**config.mk**
```make
export PLATFORM = ihp-sg13g2
export DESIGN_NAME = match_controller
export DESIGN_NICKNAME = d
export VERILOG_FILES = /design/src/rtl/match_pkg.sv /design/src/rtl/frame_down_counter.sv /design/src/rtl/match_controller.sv
export SDC_FILE = /design/constraint.sdc
export NUM_CORES = 1
export LEC_CHECK = 0
export BUFFER_PORTS_ARGS = -buffer_cell sg13g2_buf_2
export CORE_AREA = 22 22 125 103
export DETAILED_ROUTE_END_ITERATION = 12
export DIE_AREA = 0 0 147 125
export GPL_TIMING_DRIVEN = 0
export PLACE_DENSITY = 0.77
export SYNTH_ARGS = -nofsm -noshare
export SYNTH_HDL_FRONTEND = slang
export SYNTH_SLANG_ARGS = --single-unit
export TNS_END_PERCENT = 100
```
**constraint.sdc**
```tcl
create_clock -name Clk -period 2 [get_ports Clk]
set_clock_uncertainty 0.05 [all_clocks]
set_input_delay 0.2 -clock Clk [delete_from_list [all_inputs] [get_ports Clk]]
set_output_delay 0.2 -clock Clk [all_outputs]
set_load 0.02 [all_outputs]
```
**src/rtl/match_pkg.sv**
```systemverilog
// rtl/match_pkg.sv - shared state encodings and widths for the match controller
package match_pkg;

    // Encodings are visible on the state output, so they are fixed here.
    typedef enum logic [2:0] {
        ST_IDLE         = 3'd0,
        ST_KICKOFF      = 3'd1,
        ST_PLAY         = 3'd2,
        ST_GOAL_PAUSE   = 3'd3,
        ST_SUDDEN_DEATH = 3'd4,
        ST_GAME_OVER    = 3'd5
    } match_state_t;

    localparam int FRAME_W  = 16;
    localparam int WINNER_W = 2;

endpackage

```
**src/rtl/frame_down_counter.sv**
```systemverilog
// rtl/frame_down_counter.sv - loadable frame down-counter that holds at zero
//
// Ports:
//   clk, rst_n  - clock, asynchronous active-low reset (count clears to 0)
//   load        - load load_value (wins over enable)
//   load_value  - value to load
//   enable      - decrement by one when set (normally frame_tick qualified by state)
//   count       - current count
//   zero        - count is zero
module frame_down_counter #(
    parameter int W = 16
) (
    input  logic         clk,
    input  logic         rst_n,
    input  logic         load,
    input  logic [W-1:0] load_value,
    input  logic         enable,
    output logic [W-1:0] count,
    output logic         zero
);

    always_ff @(posedge clk or negedge rst_n) begin
        if (!rst_n) begin
            count <= '0;
        end else if (load) begin
            count <= load_value;
        end else if (enable && (count != '0)) begin
            count <= count - 1'b1;
        end
    end

    assign zero = (count == '0);

endmodule

```
**src/rtl/match_controller.sv**
```systemverilog
// rtl/match_controller.sv - match sequencing: kickoff, play, goal pauses, timeout, sudden death
//
// Ports:
//   Clk, Reset_n - clock, asynchronous active-low reset
//   frame_tick   - one-cycle pulse per video frame
//   start        - level request to start a match; must drop to leave GAME_OVER
//   goal         - one-cycle pulse per player credited with a goal
//   score        - packed scores, player 0 in the LSBs
//   frames_left  - remaining regulation frames
//   state        - current state (match_pkg encoding)
//   round_reset  - one-cycle pulse repositioning ball and characters
//   play_en      - high in PLAY and SUDDEN_DEATH
//   winner       - winning player index, meaningful in GAME_OVER
module match_controller
    import match_pkg::*;
#(
    parameter int NUM_PLAYERS  = 2,
    parameter int SCORE_W      = 4,
    parameter int WIN_SCORE    = 5,
    parameter int MATCH_FRAMES = 5400,
    parameter int PAUSE_FRAMES = 120
) (
    input  logic                           Clk,
    input  logic                           Reset_n,
    input  logic                           frame_tick,
    input  logic                           start,
    input  logic [NUM_PLAYERS-1:0]         goal,
    output logic [NUM_PLAYERS*SCORE_W-1:0] score,
    output logic [FRAME_W-1:0]             frames_left,
    output logic [2:0]                     state,
    output logic                           round_reset,
    output logic                           play_en,
    output logic [WINNER_W-1:0]            winner
);

    localparam logic [SCORE_W-1:0] WIN        = SCORE_W'(WIN_SCORE);
    localparam logic [FRAME_W-1:0] MATCH_LOAD = FRAME_W'(MATCH_FRAMES);
    localparam logic [FRAME_W-1:0] PAUSE_LOAD = FRAME_W'(PAUSE_FRAMES);

    match_state_t state_q, state_d;

    logic [SCORE_W-1:0]  score_q [NUM_PLAYERS];
    logic [WINNER_W-1:0] winner_q, winner_d;
    logic                round_reset_q, round_reset_d;

    logic                load_reg, load_pause;
    logic                clear_scores, credit, set_winner;

    logic [FRAME_W-1:0]  pause_count;
    logic                reg_zero, pause_zero;
    logic                reg_tick, pause_tick;
    logic                reg_timeout, pause_done;

    logic                goal_valid;
    logic [WINNER_W-1:0] goal_idx;
    logic [SCORE_W-1:0]  goal_cur, goal_new;
    logic                goal_wins;

    logic [SCORE_W-1:0]  max_score;
    logic [WINNER_W-1:0] max_idx;
    logic [2:0]          max_count;

    // Regulation timer only runs in PLAY; it keeps counting on a goal cycle,
    // so a goal on the final tick leaves frames_left at 0 and the timeout is
    // then decided when play resumes.
    assign reg_tick   = frame_tick && (state_q == ST_PLAY);
    assign pause_tick = frame_tick && ((state_q == ST_KICKOFF) || (state_q == ST_GOAL_PAUSE));

    frame_down_counter #(.W(FRAME_W)) u_reg_timer (
        .clk        (Clk),
        .rst_n      (Reset_n),
        .load       (load_reg),
        .load_value (MATCH_LOAD),
        .enable     (reg_tick),
        .count      (frames_left),
        .zero       (reg_zero)
    );

    frame_down_counter #(.W(FRAME_W)) u_pause_timer (
        .clk        (Clk),
        .rst_n      (Reset_n),
        .load       (load_pause),
        .load_value (PAUSE_LOAD),
        .enable     (pause_tick),
        .count      (pause_count),
        .zero       (pause_zero)
    );

    // Act on the tick that empties a timer rather than one cycle later.
    assign reg_timeout = reg_zero || (reg_tick && (frames_left == FRAME_W'(1)));
    assign pause_done  = pause_zero || (pause_tick && (pause_count == FRAME_W'(1)));

    // Lowest asserted goal bit wins: scan downwards so the last hit is the lowest.
    always_comb begin
        goal_valid = 1'b0;
        goal_idx   = '0;
        goal_cur   = '0;
        for (int i = NUM_PLAYERS - 1; i >= 0; i--) begin
            if (goal[i]) begin
                goal_valid = 1'b1;
                goal_idx   = i[WINNER_W-1:0];
                goal_cur   = score_q[i];
            end
        end
        goal_new  = (goal_cur >= WIN) ? WIN : goal_cur + 1'b1;
        goal_wins = (goal_new == WIN);
    end

    // Timeout decision: a unique leader wins, any tie goes to sudden death.
    always_comb begin
        max_score = '0;
        max_idx   = '0;
        max_count = '0;
        for (int i = 0; i < NUM_PLAYERS; i++) begin
            if (score_q[i] > max_score) begin
                max_score = score_q[i];
                max_idx   = i[WINNER_W-1:0];
            end
        end
        for (int i = 0; i < NUM_PLAYERS; i++) begin
            if (score_q[i] == max_score) begin
                max_count = max_count + 3'd1;
            end
        end
    end

    always_comb begin
        state_d       = state_q;
        winner_d      = winner_q;
        round_reset_d = 1'b0;
        load_reg      = 1'b0;
        load_pause    = 1'b0;
        clear_scores  = 1'b0;
        credit        = 1'b0;
        set_winner    = 1'b0;
        unique case (state_q)
            ST_IDLE: begin
                if (start) begin
                    clear_scores  = 1'b1;
                    load_reg      = 1'b1;
                    load_pause    = 1'b1;
                    round_reset_d = 1'b1;
                    state_d       = ST_KICKOFF;
                end
            end
            ST_KICKOFF: begin
                if (pause_done) state_d = ST_PLAY;
            end
            ST_PLAY: begin
                if (goal_valid) begin
                    credit        = 1'b1;
                    round_reset_d = 1'b1;
                    if (goal_wins) begin
                        set_winner = 1'b1;
                        winner_d   = goal_idx;
                        state_d    = ST_GAME_OVER;
                    end else begin
                        load_pause = 1'b1;
                        state_d    = ST_GOAL_PAUSE;
                    end
                end else if (reg_timeout) begin
                    if (max_count == 3'd1) begin
                        set_winner = 1'b1;
                        winner_d   = max_idx;
                        state_d    = ST_GAME_OVER;
                    end else begin
                        state_d = ST_SUDDEN_DEATH;
                    end
                end
            end
            ST_GOAL_PAUSE: begin
                if (pause_done) state_d = ST_PLAY;
            end
            ST_SUDDEN_DEATH: begin
                if (goal_valid) begin
                    credit        = 1'b1;
                    round_reset_d = 1'b1;
                    set_winner    = 1'b1;
                    winner_d      = goal_idx;
                    state_d       = ST_GAME_OVER;
                end
            end
            ST_GAME_OVER: begin
                if (!start) state_d = ST_IDLE;
            end
            default: state_d = ST_IDLE;
        endcase
    end

    always_ff @(posedge Clk or negedge Reset_n) begin
        if (!Reset_n) begin
            state_q       <= ST_IDLE;
            winner_q      <= '0;
            round_reset_q <= 1'b0;
        end else begin
            state_q       <= state_d;
            round_reset_q <= round_reset_d;
            if (clear_scores) begin
                winner_q <= '0;
            end else if (set_winner) begin
                winner_q <= winner_d;
            end
        end
    end

    always_ff @(posedge Clk or negedge Reset_n) begin
        if (!Reset_n) begin
            for (int i = 0; i < NUM_PLAYERS; i++) score_q[i] <= '0;
        end else if (clear_scores) begin
            for (int i = 0; i < NUM_PLAYERS; i++) score_q[i] <= '0;
        end else if (credit) begin
            for (int i = 0; i < NUM_PLAYERS; i++) begin
                if (goal_idx == i[WINNER_W-1:0]) score_q[i] <= goal_new;
            end
        end
    end

    for (genvar g = 0; g < NUM_PLAYERS; g++) begin : g_score
        assign score[g*SCORE_W +: SCORE_W] = score_q[g];
    end

    assign state       = state_q;
    assign round_reset = round_reset_q;
    assign winner      = winner_q;
    assign play_en     = (state_q == ST_PLAY) || (state_q == ST_SUDDEN_DEATH);

endmodule

```
==> flow_summary.ini, run 1 <==
[pwr]
power_mw = 2.74
p_sw_uw = 797
seq_power_share = 0.552
ir_worst_vdd_v = 0.00721
p_leak_nw = 234
powerDensity_nw_per_um2 = 569
p_int_mw = 1.94
p_clk_frac = 0.134
power_frac_comb = 0.313
swShare = 0.291

[yosys]
yosys.area.top_type = dfrbpq_1
ys_ff_latch = 43
ys_seq_area_frac = 0.496
synth_top_area_frac = 0.496
yosysMostFrequentCell = dfrbpq_1
synth_area_leaders = dfrbpq_1 50%, nor2_1 5.3%, a21oi_1 4.1%
synthCells = 265
synth.distinct_cells = 32
ys.flop_type = dfrbpq_1
synth_area_sq_um = 4250
yosys-top-cells-count = 43 x dfrbpq_1, 31 x nor2_1, 22 x nand2_1
syn_area_per_cell_sq_um = 16.0
yosys_warnings = 1

[sta]
fin_ws_ps = 354
fin_crit_ps = 1650
setup_tns_ps = 0
rsz0062_at_grt = false
relSlewSlack = 0.814
slew_viol_final = 0
tightestPinTransition_ps = 468
max_freq_ghz = 0.608
finalCritPeriodShare = 0.823
final-hold-violation-count = 0
setup_violations = 0
drv_fanout = 0

[clock_network]
cts_root_buf = buf_4
clk_latency_ps = 230
cts_tree = built
cts_hold_buf = 0
clock_path_buffers = 2
cts.sinks = 43
cts_buffers = 9
cts_resized = 0
cts_setup_buffers = 0
cts_max_level = 3
clk_pin_slew_ps = 40

[floorplanning]
initial_core_util = 0.521
num_rows = 21
ios = 37
coreArea_sq_um = 8150
die_height_um = 125
dieWidth_um = 147
taps = 0
dieArea_sq_um = 18400

[placed_design]
io_buffer_count = 33
dpl.hpwl_um = 5940
pre_cts_ws_ps = 385
gp_congestion = 0.523

[global_routing]
overflow = 0
grt_max_degree = 9
grt_pass1_wl_um = 12600
antenna_found_initial = 0
grt_pass1_vias = 2095
grt_usage = 0.0612

[routing]
first_pass_iters = 4
detail-route-antenna-nets = 0
wl_metal3_um = 3700
drt-metal2-wl_um = 3970
routed_wl_um = 7700
via_count = 1947
drc = 0
wl_metal4_um = 30
drt-initial-drc-count = 127
vias_per_cell = 5.95
detail_route.wl_per_cell_um = 23.6

[cells_and_area]
area_growth_pct = 13.3
seq_area_sq_um = 2110
fill_cells = 417
multi_input_area_sq_um = 1960
diodes = 0
final_net_count = 330
drive_above_1_share = 0.162

[worst_setup_path]
required_ps = 2060
crit_fanout = 5
start_kind = flop
arrival_ps = 1710
r2r_slack_ps = 350
critPathKind = reg -> reg
end_kind = flop

[run]
cap_violations = 0

[min_path]
hold_path.class = in -> async

[outcome]
status = finished clean
==> registers in the layout, indices dropped and copies added (netlist names) <==
name                 count
round_reset              1
state                    3
winner                   1
score                    6
u_reg_timer.count       16
u_pause_timer.count     16
==> path summary, 6_finish.rpt <==
path	startpoint	endpoint	depth (start not counted)
worst max-delay path	u_reg_timer.count[10]	state[2]	6
worst min-delay path	Reset_n	u_pause_timer.count[5]	2
worst max register to register	u_reg_timer.count[10]	state[2]	6
worst min register to register	u_pause_timer.count[15]	u_pause_timer.count[15]	1
max in group asynchronous	Reset_n	u_pause_timer.count[3]	4
min in group Clk	u_pause_timer.count[15]	u_pause_timer.count[15]	1
==> stage by stage <==
| step | area, sq um | hold slack (ps) | std cells | util |
|---|---|---|---|---|
| after floorplan | 4260 | 208 | 267 | - |
| after global placement | 4560 | 220 | 300 | 0.559 |
| after detailed placement | 4660 | 221 | 313 | 0.571 |
| after CTS | 4810 | 237 | 327 | 0.590 |
| after global routing | 4810 | 236 | 327 | 0.590 |
| final | 4810 | 233 | 327 | 0.590 |
==> logic make-up after synthesis <==
logic type	synth area share
and+or+nand+nor	0.301
DFF	0.496
AOI/OAI and AO/OA	0.0918
buffers and inverters	0.0410
xor gates and xnor gates	0.0513
muxes	0.0171
other	0.00171
==> per-layer routing <==
layer,track usage,share of wire,up-vias
Metal2,0.144,0.52,872
Metal3,0.105,0.48,10
Metal5,0,0,-
Metal1,-,-,1065
Metal4,0,0.0039,0
==> cells in the final DEF (no fill, tap or decap), drive strengths merged, types with 5 or more instances in the layout <==
master	Yosys	final
nand2	23	23
inv	13	18
nor2b	5	5
nor2	31	31
xnor2	8	8
nor4	6	6
nand2b	11	11
nand4	7	7
or3	5	5
dfrbpq	43	43
or2	7	7
a21oi	19	19
o21ai	17	17
buf	10	65
nor3	14	14
nand3	13	13
xor2	7	7
nand3b	6	6
==> power by group through the flow <==
stage	clock [mW]	sequential (mW)	combinational (mW)
final	0.368	1.51	0.859
after global routing	0.413	1.53	0.962
after CTS	0.380	1.51	0.869
after detailed placement	0	1.53	0.864
after global placement	0	1.52	0.826
after floorplan	0	1.58	0.517
==> cell type report <==
type | count | share of cell area
multi-input combinational | 198 | 0.407
clock inverter | 5 | 0.00565
tie | 3 | 0.00452
timing repair buffer | 46 | 0.0818
sequential | 43 | 0.438
inverter | 13 | 0.0147
buffer | 10 | 0.0215
clock buffer | 9 | 0.0271
==> critical path, cell delays in order (launching register included) <==
cell and delay, ps:
dfrbpq_1 230, nor4_2 200, nand3_1 250, nor4_2 210, nand2_1 90, a221oi_1 290
mux2_1 230
(Power assumes the default switching activity.)
==> inputs of run 2 (changes only) <==
Clock period 2 ns to 1.55 ns, I/O delays scaled along.
==> run 2 against run 1 <==
Against the previous run:
- global-route usage grew 0.066 points
- worst setup slack worse by 280 ps
- register-to-register slack got worse by 280 ps
- sequential cell count is the same
- utilization up 2.2 points
- cell count increased by 4.9%
- cell area rose by 3.8%
- count of clock-buffer cells in the layout is the same
- worst hold slack worse by 44 ps
- fmax up 12%
- critical path depth increased by 2
- critical path type unchanged
- critical endpoint is now state[1]
- largest power group unchanged
==> flow_summary.ini, run 2 (synthesis results as in run 1) <==
[outcome]
status = finished clean

[sta]
fin_crit_ps = 1480
finalCritPeriodShare = 0.952
slew_viol_final = 0
setup_violations = 0
final-hold-violation-count = 0
rsz0062_at_grt = true
drv_fanout = 0
tightestPinTransition_ps = 292
fin_ws_ps = 74.6
timing.hold.ws_ps = 189
relSlewSlack = 0.884
max_freq_ghz = 0.678

[floorplanning]
dieWidth_um = 147
dieArea_sq_um = 18400
initial_core_util = 0.521
num_rows = 21
taps = 0
coreArea_sq_um = 8150
ios = 37
die_height_um = 125

[routing]
first_pass_iters = 4
routed_wl_um = 8080
detail-route-antenna-nets = 0
via_count = 2054
detail_route.wl_per_cell_um = 23.6
vias_per_cell = 5.99
wl_metal4_um = 108
drt-metal2-wl_um = 4140
drc = 0
drt-initial-drc-count = 133
wl_metal3_um = 3830

[worst_setup_path]
required_ps = 1620
cp_slowest_cell = nor4_1
r2r_start = u_pause_timer.count[2]
rr_worst_depth = 8
r2r_end = state[1]
arrival_ps = 1540
cp_cell_sequence = nor4_1 > nand4_1 > buf_2 > nor2b_1 > nor3_1 > a221oi_1 > buf_2 > mux2_1
crit_fanout = 4
r2r_slack_ps = 70
end_kind = flop
critPathMostFrequentCell = buf_2
slowest_delay_ps = 290
start_kind = flop
critPathKind = reg -> reg

[clock_network]
clk_pin_slew_ps = 50
clock_path_buffers = 2
cts.sinks = 43
cts_tree = built
clk_latency_ps = 230
cts_buffers = 9
cts_root_buf = buf_4
cts_max_level = 3

[global_routing]
antenna_found_initial = 0
overflow = 0
grt_max_degree = 9
grt_usage = 0.0618
grt_pass1_vias = 2114
grt_pass1_wl_um = 12800

[cells_and_area]
layoutNonFillerInstCount = 343
fill_cells = 417
diodes = 0
layout_common_cells = 40 x dfrbpq_1, 38 x buf_2, 31 x buf_1
final_net_count = 346
drive_above_1_share = 0.198
final_common_cell = dfrbpq_1
area_growth_pct = 17.6
utilization = 0.613

[placed_design]
dpl.hpwl_um = 5940
io_buffer_count = 33
placedCellCount = 313
gp_congestion = 0.523
pre_cts_ws_ps = -65.3

[pwr]
swShare = 0.295
p_int_mw = 2.54
ir_worst_vdd_v = 0.00752
power_frac_comb = 0.323
powerDensity_nw_per_um2 = 720
p_leak_nw = 223
p_sw_mw = 1.06
seq_power_share = 0.544
p_clk_frac = 0.133

[run]
cap_violations = 0

[min_path]
hold_path.class = in -> async
-- run 2: critical path: cells and delay by family (launching register included) --
kind | cells | cell delay [ps]
AO/OA/AOI/OAI | 1 | 100
buffers and inverters | 2 | 270
flip-flops | 1 | 200
multiplexers | 1 | 160
AND/OR/NAND/NOR | 4 | 580
-- run 2: power groups by stage --
stage | clock network (mW) | logic [mW] | registers, mW
after global placement | 0 | 1.07 | 1.97
final | 0.477 | 1.16 | 1.96
after floorplan | 0 | 0.667 | 2.04
after detailed placement | 0 | 1.12 | 1.97
after global routing | 0.533 | 1.29 | 1.99
after CTS | 0.490 | 1.15 | 1.95
-- run 2: worst max-delay path by stage --
| stage | slack, ps | start | end |
|---|---|---|---|
| 3_3_place_gp | -60 | u_reg_timer.count[10] | state[1] |
| 4_1_cts | 20 | state[2] | u_pause_timer.count[14] |
| 2_1_floorplan | 100 | u_reg_timer.count[10] | state[0] |
| 5_1_grt | -30 | u_pause_timer.count[3] | state[2] |
| 6_report | 70 | u_pause_timer.count[2] | state[1] |
| 3_5_place_dp | -70 | u_reg_timer.count[10] | state[1] |
-- run 2: stage by stage --
| stage | TNS [ps] | power (mW) | area [sq um] |
|---|---|---|---|
| after floorplan | 0 | 2.70 | 4260 |
| after global placement | -184 | 3.03 | 4560 |
| after detailed placement | -734 | 3.09 | 4660 |
| after CTS | 0 | 3.60 | 4870 |
| after global routing | -88.7 | 3.81 | 5000 |
| final | 0 | 3.60 | 5000 |
-- run 2: repair_timing --
action | in CTS | in global routing
resized for setup | 3 | 9
pin swaps | 3 | 12
setup buffers | 5 | 11
hold buffers | 0 | 0
setup endpoints to repair | 22 | 24
endpoints found under the hold margin | 0 | 0
-- run 2: final cells by class --
| cell class | count | area (sq um) | share of cell area |
|---|---|---|---|
| clock buffer | 9 | 131 | 0.0262 |
| timing repair buffer | 62 | 519 | 0.104 |
| sequential | 43 | 2110 | 0.423 |
| buffer | 10 | 103 | 0.0207 |
| inverter | 13 | 70.8 | 0.0142 |
| tie | 3 | 21.8 | 0.00436 |
| clock inverter | 5 | 27.2 | 0.00545 |
| multi-input combinational | 198 | 2010 | 0.402 |
-- run 2: routing by layer --
layer | global-route usage | part of all wire | vias to the layer above
Metal5 | 0 | 0 | -
Metal4 | 0 | 0.013 | 0
Metal3 | 0.105 | 0.47 | 29
Metal2 | 0.147 | 0.51 | 925
Metal1 | - | - | 1100
